===== src/rtl/mem_port_arb_if.sv =====
// mem_port_arb_if: bundles the fetch port, the data port and the memory macro
// port of the unified-memory arbiter.
//   master : the arbiter side (drives acks, read data and the mem_* bus)
//   slave  : the pipeline/memory side (drives requests and memory returns)
interface mem_port_arb_if #(
    parameter int unsigned AW = 16,
    parameter int unsigned DW = 16
);
    // Instruction-fetch port (read-only)
    logic          if_req;
    logic [AW-1:0] if_addr;
    logic [DW-1:0] if_rdata;
    logic          if_ack;

    // Data-memory port (load/store)
    logic          dm_req;
    logic          dm_we;
    logic [AW-1:0] dm_addr;
    logic [DW-1:0] dm_wdata;
    logic [DW-1:0] dm_rdata;
    logic          dm_ack;

    // Single-port memory macro
    logic          mem_req;
    logic          mem_we;
    logic [AW-1:0] mem_addr;
    logic [DW-1:0] mem_wdata;
    logic [DW-1:0] mem_rdata;
    logic          mem_ready;

    modport master (
        input  if_req, if_addr,
        output if_rdata, if_ack,
        input  dm_req, dm_we, dm_addr, dm_wdata,
        output dm_rdata, dm_ack,
        output mem_req, mem_we, mem_addr, mem_wdata,
        input  mem_rdata, mem_ready
    );

    modport slave (
        output if_req, if_addr,
        input  if_rdata, if_ack,
        output dm_req, dm_we, dm_addr, dm_wdata,
        input  dm_rdata, dm_ack,
        input  mem_req, mem_we, mem_addr, mem_wdata,
        output mem_rdata, mem_ready
    );
endinterface


===== src/rtl/mem_port_arb.sv =====
// mem_port_arb: shares one single-port memory between instruction fetch and
// the data stage. The winning request is registered onto the memory port,
// held through any number of wait states, and completed with a one-cycle
// registered ack. Data wins ties.
//
// Optional feature (macro ARB_STARVE_GUARD_EN): a saturating counter of
// consecutive data wins taken while fetch was waiting; once it reaches
// STARVE_MAX the next contested grant goes to fetch.
module mem_port_arb #(
    parameter int unsigned AW         = 16,
    parameter int unsigned DW         = 16,
    parameter int unsigned STARVE_MAX = 4
) (
    input  logic               clk,
    input  logic               rst_n,
    mem_port_arb_if.master     bus
);

    typedef enum logic [1:0] {
        IDLE    = 2'd0,
        BUSY_IF = 2'd1,
        BUSY_DM = 2'd2,
        ACK     = 2'd3
    } state_e;

    state_e        state_q,     state_d;
    logic          mem_req_q,   mem_req_d;
    logic          mem_we_q,    mem_we_d;
    logic [AW-1:0] mem_addr_q,  mem_addr_d;
    logic [DW-1:0] mem_wdata_q, mem_wdata_d;
    logic [DW-1:0] if_rdata_q,  if_rdata_d;
    logic [DW-1:0] dm_rdata_q,  dm_rdata_d;
    logic          if_ack_q,    if_ack_d;
    logic          dm_ack_q,    dm_ack_d;

    logic          force_if_s;
    logic          grant_dm_s;
    logic          grant_if_s;

    // A zero limit would hand every contested grant to fetch; leave this
    // block empty so such a build stands out in the elaborated hierarchy.
    if (STARVE_MAX < 1) begin : g_starve_max_invalid
    end

`ifdef ARB_STARVE_GUARD_EN
    localparam int unsigned CW = $clog2(STARVE_MAX + 1);
    localparam logic [CW-1:0] STARVE_LIMIT = CW'(STARVE_MAX);

    logic [CW-1:0] starve_q, starve_d;

    // Fetch overrides data priority once data has won STARVE_MAX times in a row.
    always_comb begin
        force_if_s = bus.if_req && bus.dm_req && (starve_q == STARVE_LIMIT);
    end

    // Starve counter: counts data grants made while fetch waits, saturating;
    // cleared by a fetch grant or by fetch not requesting in IDLE.
    always_comb begin
        starve_d = starve_q;
        if (state_q == IDLE) begin
            if (grant_if_s || !bus.if_req) begin
                starve_d = {CW{1'b0}};
            end else if (grant_dm_s && (starve_q != STARVE_LIMIT)) begin
                starve_d = starve_q + CW'(1);
            end else begin
                starve_d = starve_q;
            end
        end else begin
            starve_d = starve_q;
        end
    end

    // Starve counter register.
    always_ff @(posedge clk or negedge rst_n) begin
        if (!rst_n) begin
            starve_q <= {CW{1'b0}};
        end else begin
            starve_q <= starve_d;
        end
    end
`else
    // Strict data priority: fetch never overrides.
    always_comb begin
        force_if_s = 1'b0;
    end
`endif

    // Grant decision for the current IDLE cycle.
    always_comb begin
        grant_dm_s = bus.dm_req && !force_if_s;
        grant_if_s = bus.if_req && !grant_dm_s;
    end

    // Next-state and next-output logic of the arbitration FSM.
    always_comb begin
        state_d     = state_q;
        mem_req_d   = mem_req_q;
        mem_we_d    = mem_we_q;
        mem_addr_d  = mem_addr_q;
        mem_wdata_d = mem_wdata_q;
        if_rdata_d  = if_rdata_q;
        dm_rdata_d  = dm_rdata_q;
        if_ack_d    = 1'b0;
        dm_ack_d    = 1'b0;

        case (state_q)
            IDLE: begin
                if (grant_dm_s) begin
                    state_d     = BUSY_DM;
                    mem_req_d   = 1'b1;
                    mem_we_d    = bus.dm_we;
                    mem_addr_d  = bus.dm_addr;
                    mem_wdata_d = bus.dm_wdata;
                end else if (grant_if_s) begin
                    state_d     = BUSY_IF;
                    mem_req_d   = 1'b1;
                    mem_we_d    = 1'b0;
                    mem_addr_d  = bus.if_addr;
                    mem_wdata_d = {DW{1'b0}};
                end else begin
                    state_d = IDLE;
                end
            end
            BUSY_IF: begin
                if (bus.mem_ready) begin
                    state_d    = ACK;
                    mem_req_d  = 1'b0;
                    mem_we_d   = 1'b0;
                    if_rdata_d = bus.mem_rdata;
                    if_ack_d   = 1'b1;
                end else begin
                    state_d = BUSY_IF;
                end
            end
            BUSY_DM: begin
                if (bus.mem_ready) begin
                    state_d   = ACK;
                    mem_req_d = 1'b0;
                    mem_we_d  = 1'b0;
                    dm_ack_d  = 1'b1;
                    // Stores complete without touching the load-data register.
                    if (!mem_we_q) begin
                        dm_rdata_d = bus.mem_rdata;
                    end else begin
                        dm_rdata_d = dm_rdata_q;
                    end
                end else begin
                    state_d = BUSY_DM;
                end
            end
            ACK: begin
                state_d = IDLE;
            end
            default: begin
                state_d   = IDLE;
                mem_req_d = 1'b0;
                mem_we_d  = 1'b0;
            end
        endcase
    end

    // State and output registers; reset aborts any access in flight.
    always_ff @(posedge clk or negedge rst_n) begin
        if (!rst_n) begin
            state_q     <= IDLE;
            mem_req_q   <= 1'b0;
            mem_we_q    <= 1'b0;
            mem_addr_q  <= {AW{1'b0}};
            mem_wdata_q <= {DW{1'b0}};
            if_rdata_q  <= {DW{1'b0}};
            dm_rdata_q  <= {DW{1'b0}};
            if_ack_q    <= 1'b0;
            dm_ack_q    <= 1'b0;
        end else begin
            state_q     <= state_d;
            mem_req_q   <= mem_req_d;
            mem_we_q    <= mem_we_d;
            mem_addr_q  <= mem_addr_d;
            mem_wdata_q <= mem_wdata_d;
            if_rdata_q  <= if_rdata_d;
            dm_rdata_q  <= dm_rdata_d;
            if_ack_q    <= if_ack_d;
            dm_ack_q    <= dm_ack_d;
        end
    end

    assign bus.mem_req   = mem_req_q;
    assign bus.mem_we    = mem_we_q;
    assign bus.mem_addr  = mem_addr_q;
    assign bus.mem_wdata = mem_wdata_q;
    assign bus.if_rdata  = if_rdata_q;
    assign bus.dm_rdata  = dm_rdata_q;
    assign bus.if_ack    = if_ack_q;
    assign bus.dm_ack    = dm_ack_q;

endmodule


===== src/flat_wrapper.sv =====
// flat-port wrapper written by rule: the top's interface ports become plain ports
module mem_port_arb_flat 
#(
    parameter int unsigned AW         = 16,
    parameter int unsigned DW         = 16,
    parameter int unsigned STARVE_MAX = 4
)
  (clk, rst_n, bus_if_req, bus_if_addr, bus_if_rdata, bus_if_ack, bus_dm_req, bus_dm_we, bus_dm_addr, bus_dm_wdata, bus_dm_rdata, bus_dm_ack, bus_mem_req, bus_mem_we, bus_mem_addr, bus_mem_wdata, bus_mem_rdata, bus_mem_ready);
  mem_port_arb_if #(.AW(AW), .DW(DW)) bus_i ();
  input  logic clk;
  input  logic rst_n;
  input wire logic [$bits(bus_i.if_req)-1:0] bus_if_req;
  input wire logic [$bits(bus_i.if_addr)-1:0] bus_if_addr;
  output wire logic [$bits(bus_i.if_rdata)-1:0] bus_if_rdata;
  output wire logic [$bits(bus_i.if_ack)-1:0] bus_if_ack;
  input wire logic [$bits(bus_i.dm_req)-1:0] bus_dm_req;
  input wire logic [$bits(bus_i.dm_we)-1:0] bus_dm_we;
  input wire logic [$bits(bus_i.dm_addr)-1:0] bus_dm_addr;
  input wire logic [$bits(bus_i.dm_wdata)-1:0] bus_dm_wdata;
  output wire logic [$bits(bus_i.dm_rdata)-1:0] bus_dm_rdata;
  output wire logic [$bits(bus_i.dm_ack)-1:0] bus_dm_ack;
  output wire logic [$bits(bus_i.mem_req)-1:0] bus_mem_req;
  output wire logic [$bits(bus_i.mem_we)-1:0] bus_mem_we;
  output wire logic [$bits(bus_i.mem_addr)-1:0] bus_mem_addr;
  output wire logic [$bits(bus_i.mem_wdata)-1:0] bus_mem_wdata;
  input wire logic [$bits(bus_i.mem_rdata)-1:0] bus_mem_rdata;
  input wire logic [$bits(bus_i.mem_ready)-1:0] bus_mem_ready;
  assign bus_i.if_req = bus_if_req;
  assign bus_i.if_addr = bus_if_addr;
  assign bus_if_rdata = bus_i.if_rdata;
  assign bus_if_ack = bus_i.if_ack;
  assign bus_i.dm_req = bus_dm_req;
  assign bus_i.dm_we = bus_dm_we;
  assign bus_i.dm_addr = bus_dm_addr;
  assign bus_i.dm_wdata = bus_dm_wdata;
  assign bus_dm_rdata = bus_i.dm_rdata;
  assign bus_dm_ack = bus_i.dm_ack;
  assign bus_mem_req = bus_i.mem_req;
  assign bus_mem_we = bus_i.mem_we;
  assign bus_mem_addr = bus_i.mem_addr;
  assign bus_mem_wdata = bus_i.mem_wdata;
  assign bus_i.mem_rdata = bus_mem_rdata;
  assign bus_i.mem_ready = bus_mem_ready;
  mem_port_arb #(.AW(AW), .DW(DW), .STARVE_MAX(STARVE_MAX)) u_core (.clk(clk), .rst_n(rst_n), .bus(bus_i));
endmodule

===== config.mk =====
export PLATFORM = asap7
export DESIGN_NAME = mem_port_arb_flat
export DESIGN_NICKNAME = d
export VERILOG_FILES = /design/src/rtl/mem_port_arb_if.sv /design/src/rtl/mem_port_arb.sv /design/src/flat_wrapper.sv
export SDC_FILE = /design/constraint.sdc
export NUM_CORES = 1
export LEC_CHECK = 0
export CAP_MARGIN = 10
export CELL_PAD_IN_SITES_DETAIL_PLACEMENT = 0
export CELL_PAD_IN_SITES_GLOBAL_PLACEMENT = 1
export CORE_ASPECT_RATIO = 0.7
export CORE_UTILIZATION = 48
export CORNER = BC
export DETAILED_ROUTE_END_ITERATION = 8
export DONT_BUFFER_PORTS = 1
export HOLD_SLACK_MARGIN = 8.0
export PLACE_DENSITY_LB_ADDON = 0.1
export SYNTH_ARGS = -nofsm -noshare
export SYNTH_HDL_FRONTEND = slang
export SYNTH_SLANG_ARGS = --single-unit
export TNS_END_PERCENT = 20

===== constraint.sdc =====
# times in ps, capacitances in fF
create_clock -name clk -period 165 [get_ports clk]
set_input_delay 16.5 -clock clk [delete_from_list [all_inputs] [get_ports clk]]
set_output_delay 16.5 -clock clk [all_outputs]
set_load 0.5 [all_outputs]

Yosys cells after proc, flatten, opt, wreduce, memory -nomap -nowiden. Index checks and enable logic that the tools add are counted.

Reduce and logical (&&, ||, !) cells: 10. Bitwise gates (word level): 1. Muxes and demuxes: 19. Equality and inequality tests: 5.

Operator list (number): 16-bit 2-to-1 mux (4); 1-bit 2-to-1 mux (10); 2-bit case mux with 4 select lines (1); 3-bit AND reduction (2); 2-bit equality test, second input constant (2); 2-bit 2-to-1 mux (2); 1-bit case mux with 2 select lines (2); 2-bit AND reduction (2); 2-bit nonzero test (2); 3-bit by 2-bit inequality test with 1-bit output, second input constant (1); 2-bit by 1-bit equality test with 1-bit output, second input constant (1); 2-bit logical NOT (1); 2-bit by 1-bit inequality test with 1-bit output, second input constant (1); 2-bit OR reduction (1); 1-bit logical AND (1); 1-bit logical NOT (1); 1-bit NOT (1).

Register bits: 70. Input port bits: 70. Word-level logic and storage cells: 44.

Logic depth before layout (Yosys ltp). Gate-level depths: netlist of the first run.

Word-level depth: 5. Gate-level depth with buffers: 5.

Worst setup path before layout of the first run. No wires, ideal clock.

Path type: register to register. From: register u_core.state_q[1]. To: register u_core.mem_addr_q[10], in the netlist u_core.bus.mem_addr[10]. Data arrival time: 142.2 ps. Data required time: 150.0 ps. Cell stages (with the launch flop): 6. Setup time: 15.0 ps. Setup slack: 7.8 ps. Path buffers: 2. Cells stage by stage: DFFASRHQNx1 -> BUFx6f -> OA211x2 -> BUFx6f -> OA211x2 -> AOI21x1.

Word-level cells in the longest chain between the ends: 2.

RTL lines: from (decl) (RTL line mem_port_arb.sv:26) `state_e state_q, state_d;`; from (signal assigned) (RTL line mem_port_arb.sv:175) `state_q <= state_d;`; 2-bit logical NOT (RTL line mem_port_arb.sv:106) `case (state_q)`; 2-bit AND reduction (no source line); to (signal assigned) (RTL line mem_port_arb.sv:168) `mem_addr_q <= {AW{1'b0}};`; to (signal assigned) (RTL line mem_port_arb.sv:178) `mem_addr_q <= mem_addr_d;`; to (decl) (RTL line mem_port_arb.sv:29) `logic [AW-1:0] mem_addr_q, mem_addr_d;`.

Every way passes these cells. A chain may end at the register's enable or synchronous reset.

Final worst setup path of the first run.
From: register u_core.state_q[0]. To: register u_core.mem_addr_q[2], in the netlist u_core.bus.mem_addr[2].

The elaborated chain is that of the path after synthesis.

==> out/metrics.yaml, run 1 <==
powerDensity_nw_per_um2: 41800
root_buffer: "BUFx4"
slowest_stage: "DFFASRHQNx1"
vias_per_cell: 6.25
yosys.area.top_type: "DFFASRHQNx1"
track_usage_pct: 9.15
drc_errors: 0
tritoncts: "done"
max_freq_mhz: 6130
die_w_um: 13.9
io_pins: 138
dr.pass1.iters: 4
whs_ps: 7.09
grt_pass1_vias: 3397
syn_inst: 325
maxSlewHeadroom_pct: 25.6
cts.clk_slew.worst_paths_ps: 17
die-area_um2: 143
crit_path_max_incr_delay_ps: 51
placed_cells: 444
post-route-period-util_pct: 98.9
async_flop_share_pct: 100
critPathMaxFanout: 17
crit_chain: "OA211x2, OA211x2, AOI21x1"
critical_path_class: "reg -> reg"
wirelength_um: 1240
fillers: 495
cp.required_ps: 197
drive_gt1_share_pct: 45.8
cp_num_buf_inv: 0
leakagePower_uw: 0.0324
ir_drop_uv: 10300
io_buffer_count: 0
dpl.hpwl_um: 726
crit_family: "compound AO/OA/AOI/OAI gates"
post_cts_resized: 0
final_nets: 680
final_hold_viol_count: 0
fin_worst_skew_ps: 2.46
ant_nets: 0
grt_max_degree: 71
maxCapViolCount: 0
antennaDiodeCount: 0
synth_warnings: 1
drtIter0Drc: 99
slew_violations: 0
synth_top_area_share_pct: 56.0
htree_levels: 3
die_y_um: 10.3
setup_viol: 0
status: "complete, no violations"
num_rows: 30
clock_latency_ps: 46
syn_area_per_cell_um2: 0.146
core_region_area_um2: 95.8
fin_cells: 673
worstSetupEndpointType: "register"
critPathArrivalTime_ps: 195
worstHoldPathType: "in -> reg"
yosysSeqAreaShare_pct: 56.0
globalplace.congestion: 0.532
via_count: 4204
ys_top_cells_by_area: "DFFASRHQNx1 (56%), INVx1 (8.1%), AO32x1 (4.2%)"
grt_pass1_wl_um: 1670
gr-total-overflow: 0
detail_route.wl_per_cell_um: 1.84
fin_crit_ps: 163
syn_to_final_growth_pct: 45.3
synth_top_flop_cell: "DFFASRHQNx1"
ys_ff_latch: 70
critical_path.most_common_cell: "OA211x2"
rsz0062_at_grt: "yes"
synth_area_um2: 47.4
clock_path_buffers: 2
tightest_slew_ps: 238
start_util_pct: 49.5
numCtsBuffers: 9
ys_types: 26
critical_path.startpoint_type: "register"
cts_sinks: 70
[layer usage]
layer / GRT usage, % / wire length, µm / up-vias
M7: 0 / 0 / -
M6: 0 / 0 / 0
M5: 4.42 / 88 / 0
M4: 4.76 / 159 / 94
M3: 15.5 / 577 / 350
M2: 21.0 / 410 / 2205
M1: - / - / 1555
[worst paths after layout]
path / cells past startpoint / slack (ps) / startpoint / end
max: 3 / 2 / u_core.state_q[0] / u_core.bus.mem_addr[2]
min: 5 / 7 / bus_if_addr[4] / u_core.bus.mem_addr[4]
max reg2reg: 3 / 2 / u_core.state_q[0] / u_core.bus.mem_addr[2]
min reg2reg: 1 / 39 / u_core.bus.mem_addr[12] / u_core.bus.mem_addr[12]
max in group asynchronous: 1 / 104 / rst_n / u_core.bus.dm_rdata[5]
min in group asynchronous: 1 / 14 / rst_n / u_core.bus.mem_addr[4]
[report_power, final]
group / total (µW) / leakage, µW / switching [µW] / internal (µW)
combinational: 1200 / 0.0227 / 622 / 574
clock: 469 / 0.00141 / 209 / 259
sequential: 1210 / 0.00820 / 135 / 1080
[cells by family (layout without fill, tap and decap cells)]
kind of cell	count (synthesis)	in the layout	synth area share [%]
buf+inv	110	329	12.4
compound gates	87	87	19.9
flops	70	70	56.0
simple gates	56	56	11.3
other cells	1	70	0.0923
xor+xnor	1	1	0.338
[cells in the mapped netlist (3+ instances only)]
cell         count
INVx1           88
BUFx2           11
AOI21x1         17
NAND2x1         17
DFFASRHQNx1     70
BUFx3            4
OA21x2          16
AND4x1          16
AO21x1          18
BUFx4f           3
OR3x1           16
AO32x1          17
OA211x2         17
[cell type report]
class	instances	area, µm²	share of cell area [%]
tap	60	1.75	2.54
clock buffer	14	1.75	2.54
multi-input combinational	144	14.9	21.7
timing repair buffer	226	16.9	24.6
inverter	89	3.92	5.69
tie	70	3.06	4.44
sequential	70	26.5	38.5
[worst reg2reg max path: cells and delay by family, from the launching register on]
| family | cells | stage delay (ps) |
|---|---|---|
| flip-flops | 1 | 51 |
| AO/OA/AOI/OAI | 3 | 99 |
[through the flow]
step / setup TNS, ps / utilization [%] / setup WS (ps) / power [µW] / instance area, µm²
2_1_floorplan: 0 / - / 7.76 / 2120 / 50.4
3_3_place_gp: 0 / 53.7 / 7.23 / 2240 / 51.4
3_5_place_dp: 0 / 53.7 / 4.66 / 2250 / 51.4
4_1_cts: 0 / 63.3 / 2.17 / 2810 / 60.6
5_1_grt: -2.53 / 71.9 / -1.07 / 2970 / 68.9
6_report: 0 / 71.9 / 1.82 / 2880 / 68.9
[flip-flops by register name (all words and copies together), names as in the netlist, 2 cells and up]
signal	flops
u_core.bus.if_rdata	16
u_core.bus.mem_addr	16
u_core.state_q	2
u_core.bus.mem_wdata	16
u_core.bus.dm_rdata	16
[placed cells by master (no fill, tap or decap), types with 17 or more instances in the layout]
| cell | n |
|---|---|
| OA211x2 | 17 |
| TIEHIx1 | 70 |
| INVx1 | 88 |
| NAND2x1 | 17 |
| DFFASRHQNx1 | 70 |
| BUFx2 | 215 |
| AO32x1 | 17 |
| AO21x1 | 18 |
| AOI21x1 | 17 |
[timing repair]
item / 4_1_cts / 5_1_grt
hold endpoints to repair: 140 / 37
setup buffers: 0 / 1
hold buffers: 102 / 112
setup endpoints to repair: 0 / 17
Power figures use the tool's default switching activity.
==> run 2: changes to the inputs <==
--- a/config.mk
+++ b/config.mk
@@ -5,14 +5,14 @@
 export SDC_FILE = /design/constraint.sdc
 export NUM_CORES = 1
 export LEC_CHECK = 0
+export BUFFER_PORTS_ARGS = -buffer_cell BUFx2_ASAP7_75t_R
 export CAP_MARGIN = 10
 export CELL_PAD_IN_SITES_DETAIL_PLACEMENT = 0
 export CELL_PAD_IN_SITES_GLOBAL_PLACEMENT = 1
 export CORE_ASPECT_RATIO = 0.7
-export CORE_UTILIZATION = 48
+export CORE_UTILIZATION = 39
 export CORNER = BC
 export DETAILED_ROUTE_END_ITERATION = 8
-export DONT_BUFFER_PORTS = 1
 export HOLD_SLACK_MARGIN = 8.0
 export PLACE_DENSITY_LB_ADDON = 0.1
 export SYNTH_ARGS = -nofsm -noshare
==> run 2 against run 1 <==
  * Clock power down 2%
  * Clock skew down 0.43 ps
  * Routed wire length down 3.7%
  * Cell count up 11%
  * Die area up 19%
  * Non-clock buffer count up 69
  * Via count up 2.6%
  * Global-route usage down 0.40 points
  * Core utilization down 8.6 points
  * Setup slack better by 5.0 ps
  * Sequential share of layout area down 2.7 points
  * Critical path depth up 1
  * Largest cell class unchanged
==> out/metrics.yaml, run 2 (synthesis results as in run 1) <==
status: "complete, no violations"
numCtsBuffers: 9  # unchanged
critical_path.startpoint_type: "register"
io_pins: 138  # unchanged
leakagePower_uw: 0.0351  # +8.4%
crit_path_max_incr_delay_ps: 51  # about the same
die_y_um: 11.2  # +8.8%
cts_sinks: 70  # unchanged
vias_per_cell: 5.76  # -7.7%
dpl.hpwl_um: 825  # +14%
globalplace.congestion: 0.564  # +6.0%
critical_path_class: "reg -> reg"
fin_cells: 748  # +11%
cp_num_buf_inv: 2  # +2
maxCapViolCount: 0  # unchanged
clock_latency_ps: 45  # about the same
cts.clk_slew.worst_paths_ps: 15  # -2 ps
ff2ff_path_depth: 4  # +1
htree_levels: 3  # unchanged
post-route-util_pct: 63.3  # -8.6 points
grt_pass1_wl_um: 1900  # +14%
fin_area_um2: 74.0  # +7.4%
drive_gt1_share_pct: 51.3  # +5.5 points
num_rows: 33  # +10%
die_w_um: 15.2  # +9.4%
io_buffer_count: 137  # +137
slowest_stage: "OR4x2"
tritoncts: "done"
die-area_um2: 170  # +19%
antennaDiodeCount: 0  # unchanged
grt_max_degree: 71  # unchanged
cts_setup_buffers: 0  # unchanged
ant_nets: 0  # unchanged
crit_chain: "BUFx3, INVx1, OR4x2, AOI21x1"
dr_wl_m4_um: 134  # -16%
multi_input_area_um2: 14.9  # unchanged
cp-startpoint: "u_core.state_q[0]"
worstSetupEndpointType: "register"
drtIter0Drc: 59  # -40%
dr.pass1.iters: 4  # unchanged
fillers: 650  # +31%
post-route-period-util_pct: 95.9  # -3.0 points
syn_to_final_growth_pct: 56.2
max_freq_mhz: 6320  # +3.2%
r2r-start: "u_core.state_q[0]"
final_hold_viol_count: 0  # unchanged
wl_m2_um: 436  # +6.3%
gr-total-overflow: 0  # unchanged
total_power_uw: 3150  # +9.6%
wirelength_um: 1190  # -3.7%
final_nets: 749  # +10%
cp_num_cells: 4  # +1
cp.required_ps: 196  # about the same
detail_route.wl_per_cell_um: 1.59  # -13%
critPathMaxFanout: 16  # -1
track_usage_pct: 8.75  # -0.40 points
final_cell_mix: "BUFx2 (283), INVx1 (88), DFFASRHQNx1 (70), TIEHIx1 (70), AO21x1 (18)"
fin_crit_ps: 158  # -5.01 ps
dr_wl_m3_um: 547  # -5.2%
drc_errors: 0  # unchanged
r2r_end: "u_core.bus.dm_rdata[0]"
maxSlewHeadroom_pct: 56.7  # +31 points
placed_area_um2: 61.8  # +20%
setup_viol: 0  # unchanged
register_area_um2: 26.5  # unchanged
core_region_area_um2: 117  # +22%
tightest_slew_ps: 138  # -99.7 ps
start_util_pct: 40.6  # -8.9 points
rsz0062_at_grt: "no"
final_common_cell: "BUFx2"
grt_pass1_vias: 4335  # +28%
root_buffer: "BUFx4"
worstHoldPathType: "in -> reg"
slew_violations: 0  # unchanged
placed_cells: 590  # +33%
crit_end: "u_core.bus.dm_rdata[0]"
fin_worst_skew_ps: 2.03  # -0.430 ps
crit_family: "simple AND/OR/NAND/NOR gates"
fin_tns_setup_ps: 0  # unchanged
critPathArrivalTime_ps: 189  # -6 ps
clock_path_buffers: 2  # unchanged
via_count: 4312  # +2.6%
rrSetupSlack_ps: 7  # +5 ps
powerDensity_nw_per_um2: 42600  # +2.0%
ir_drop_uv: 9050  # -12%
-- run 2: cell count changes in the layout (fill, tap and decap cells not counted), sizes merged --
cell  before  now
BUF      240  309
-- run 2: area by class of cell --
type | instances | share of cell area, %
clock buffers | 14 | 2.30
repair buffers | 295 | 29.6
flip-flops and latches | 70 | 35.8
inverters | 89 | 5.30
tie cells | 70 | 4.14
multi-input cells | 144 | 20.2
well taps | 66 | 2.60
-- run 2: timing repair --
action	CTS	global route
hold endpoints to repair	139	19
resized for setup	0	0
hold buffers	123	21
-- run 2: stage by stage --
stage                     setup WS, ps  hold slack, ps
after global placement            13.0            30.7
after detailed placement          10.2            30.6
after floorplan                   7.76          -0.403
after CTS                         7.80           -4.45
after global routing              2.68            8.06
final                             6.84            9.10
-- run 2: how the worst min path moves through the flow --
stage,end,start,slack [ps],cells past startpoint
global placement,u_core.bus.mem_we,bus_dm_we,31,2
finish,u_core.bus.mem_addr[6],bus_dm_addr[6],9,5
detailed placement,u_core.bus.mem_we,bus_dm_we,31,2
global route,u_core.bus.mem_wdata[9],bus_dm_wdata[9],8,4
floorplan,u_core.bus.dm_ack,rst_n,-0.4,0
CTS,u_core.bus.mem_addr[2],bus_dm_addr[2],-4,4
-- run 2: tightest hold or removal path, stage by stage --
cell     delay [ps]
BUFx2            10
BUFx2            12
NAND2x1           6
OA211x2          17
AOI21x1           5
-- run 2: power by group --
part	internal [µW]	total, µW	switching (µW)
Clock	254	460	207
Sequential	1080	1210	133
Combinational	803	1480	681
Total	2130	3150	1020
-- run 2: layer usage --
layer	global-route usage [%]	part of all wire (%)	vias to the layer above
M7	0	0	-
M6	0	0	0
M5	3.66	6.1	0
M4	4.39	11	85
M3	17.2	46	260
M2	17.9	37	2274
M1	-	-	1693
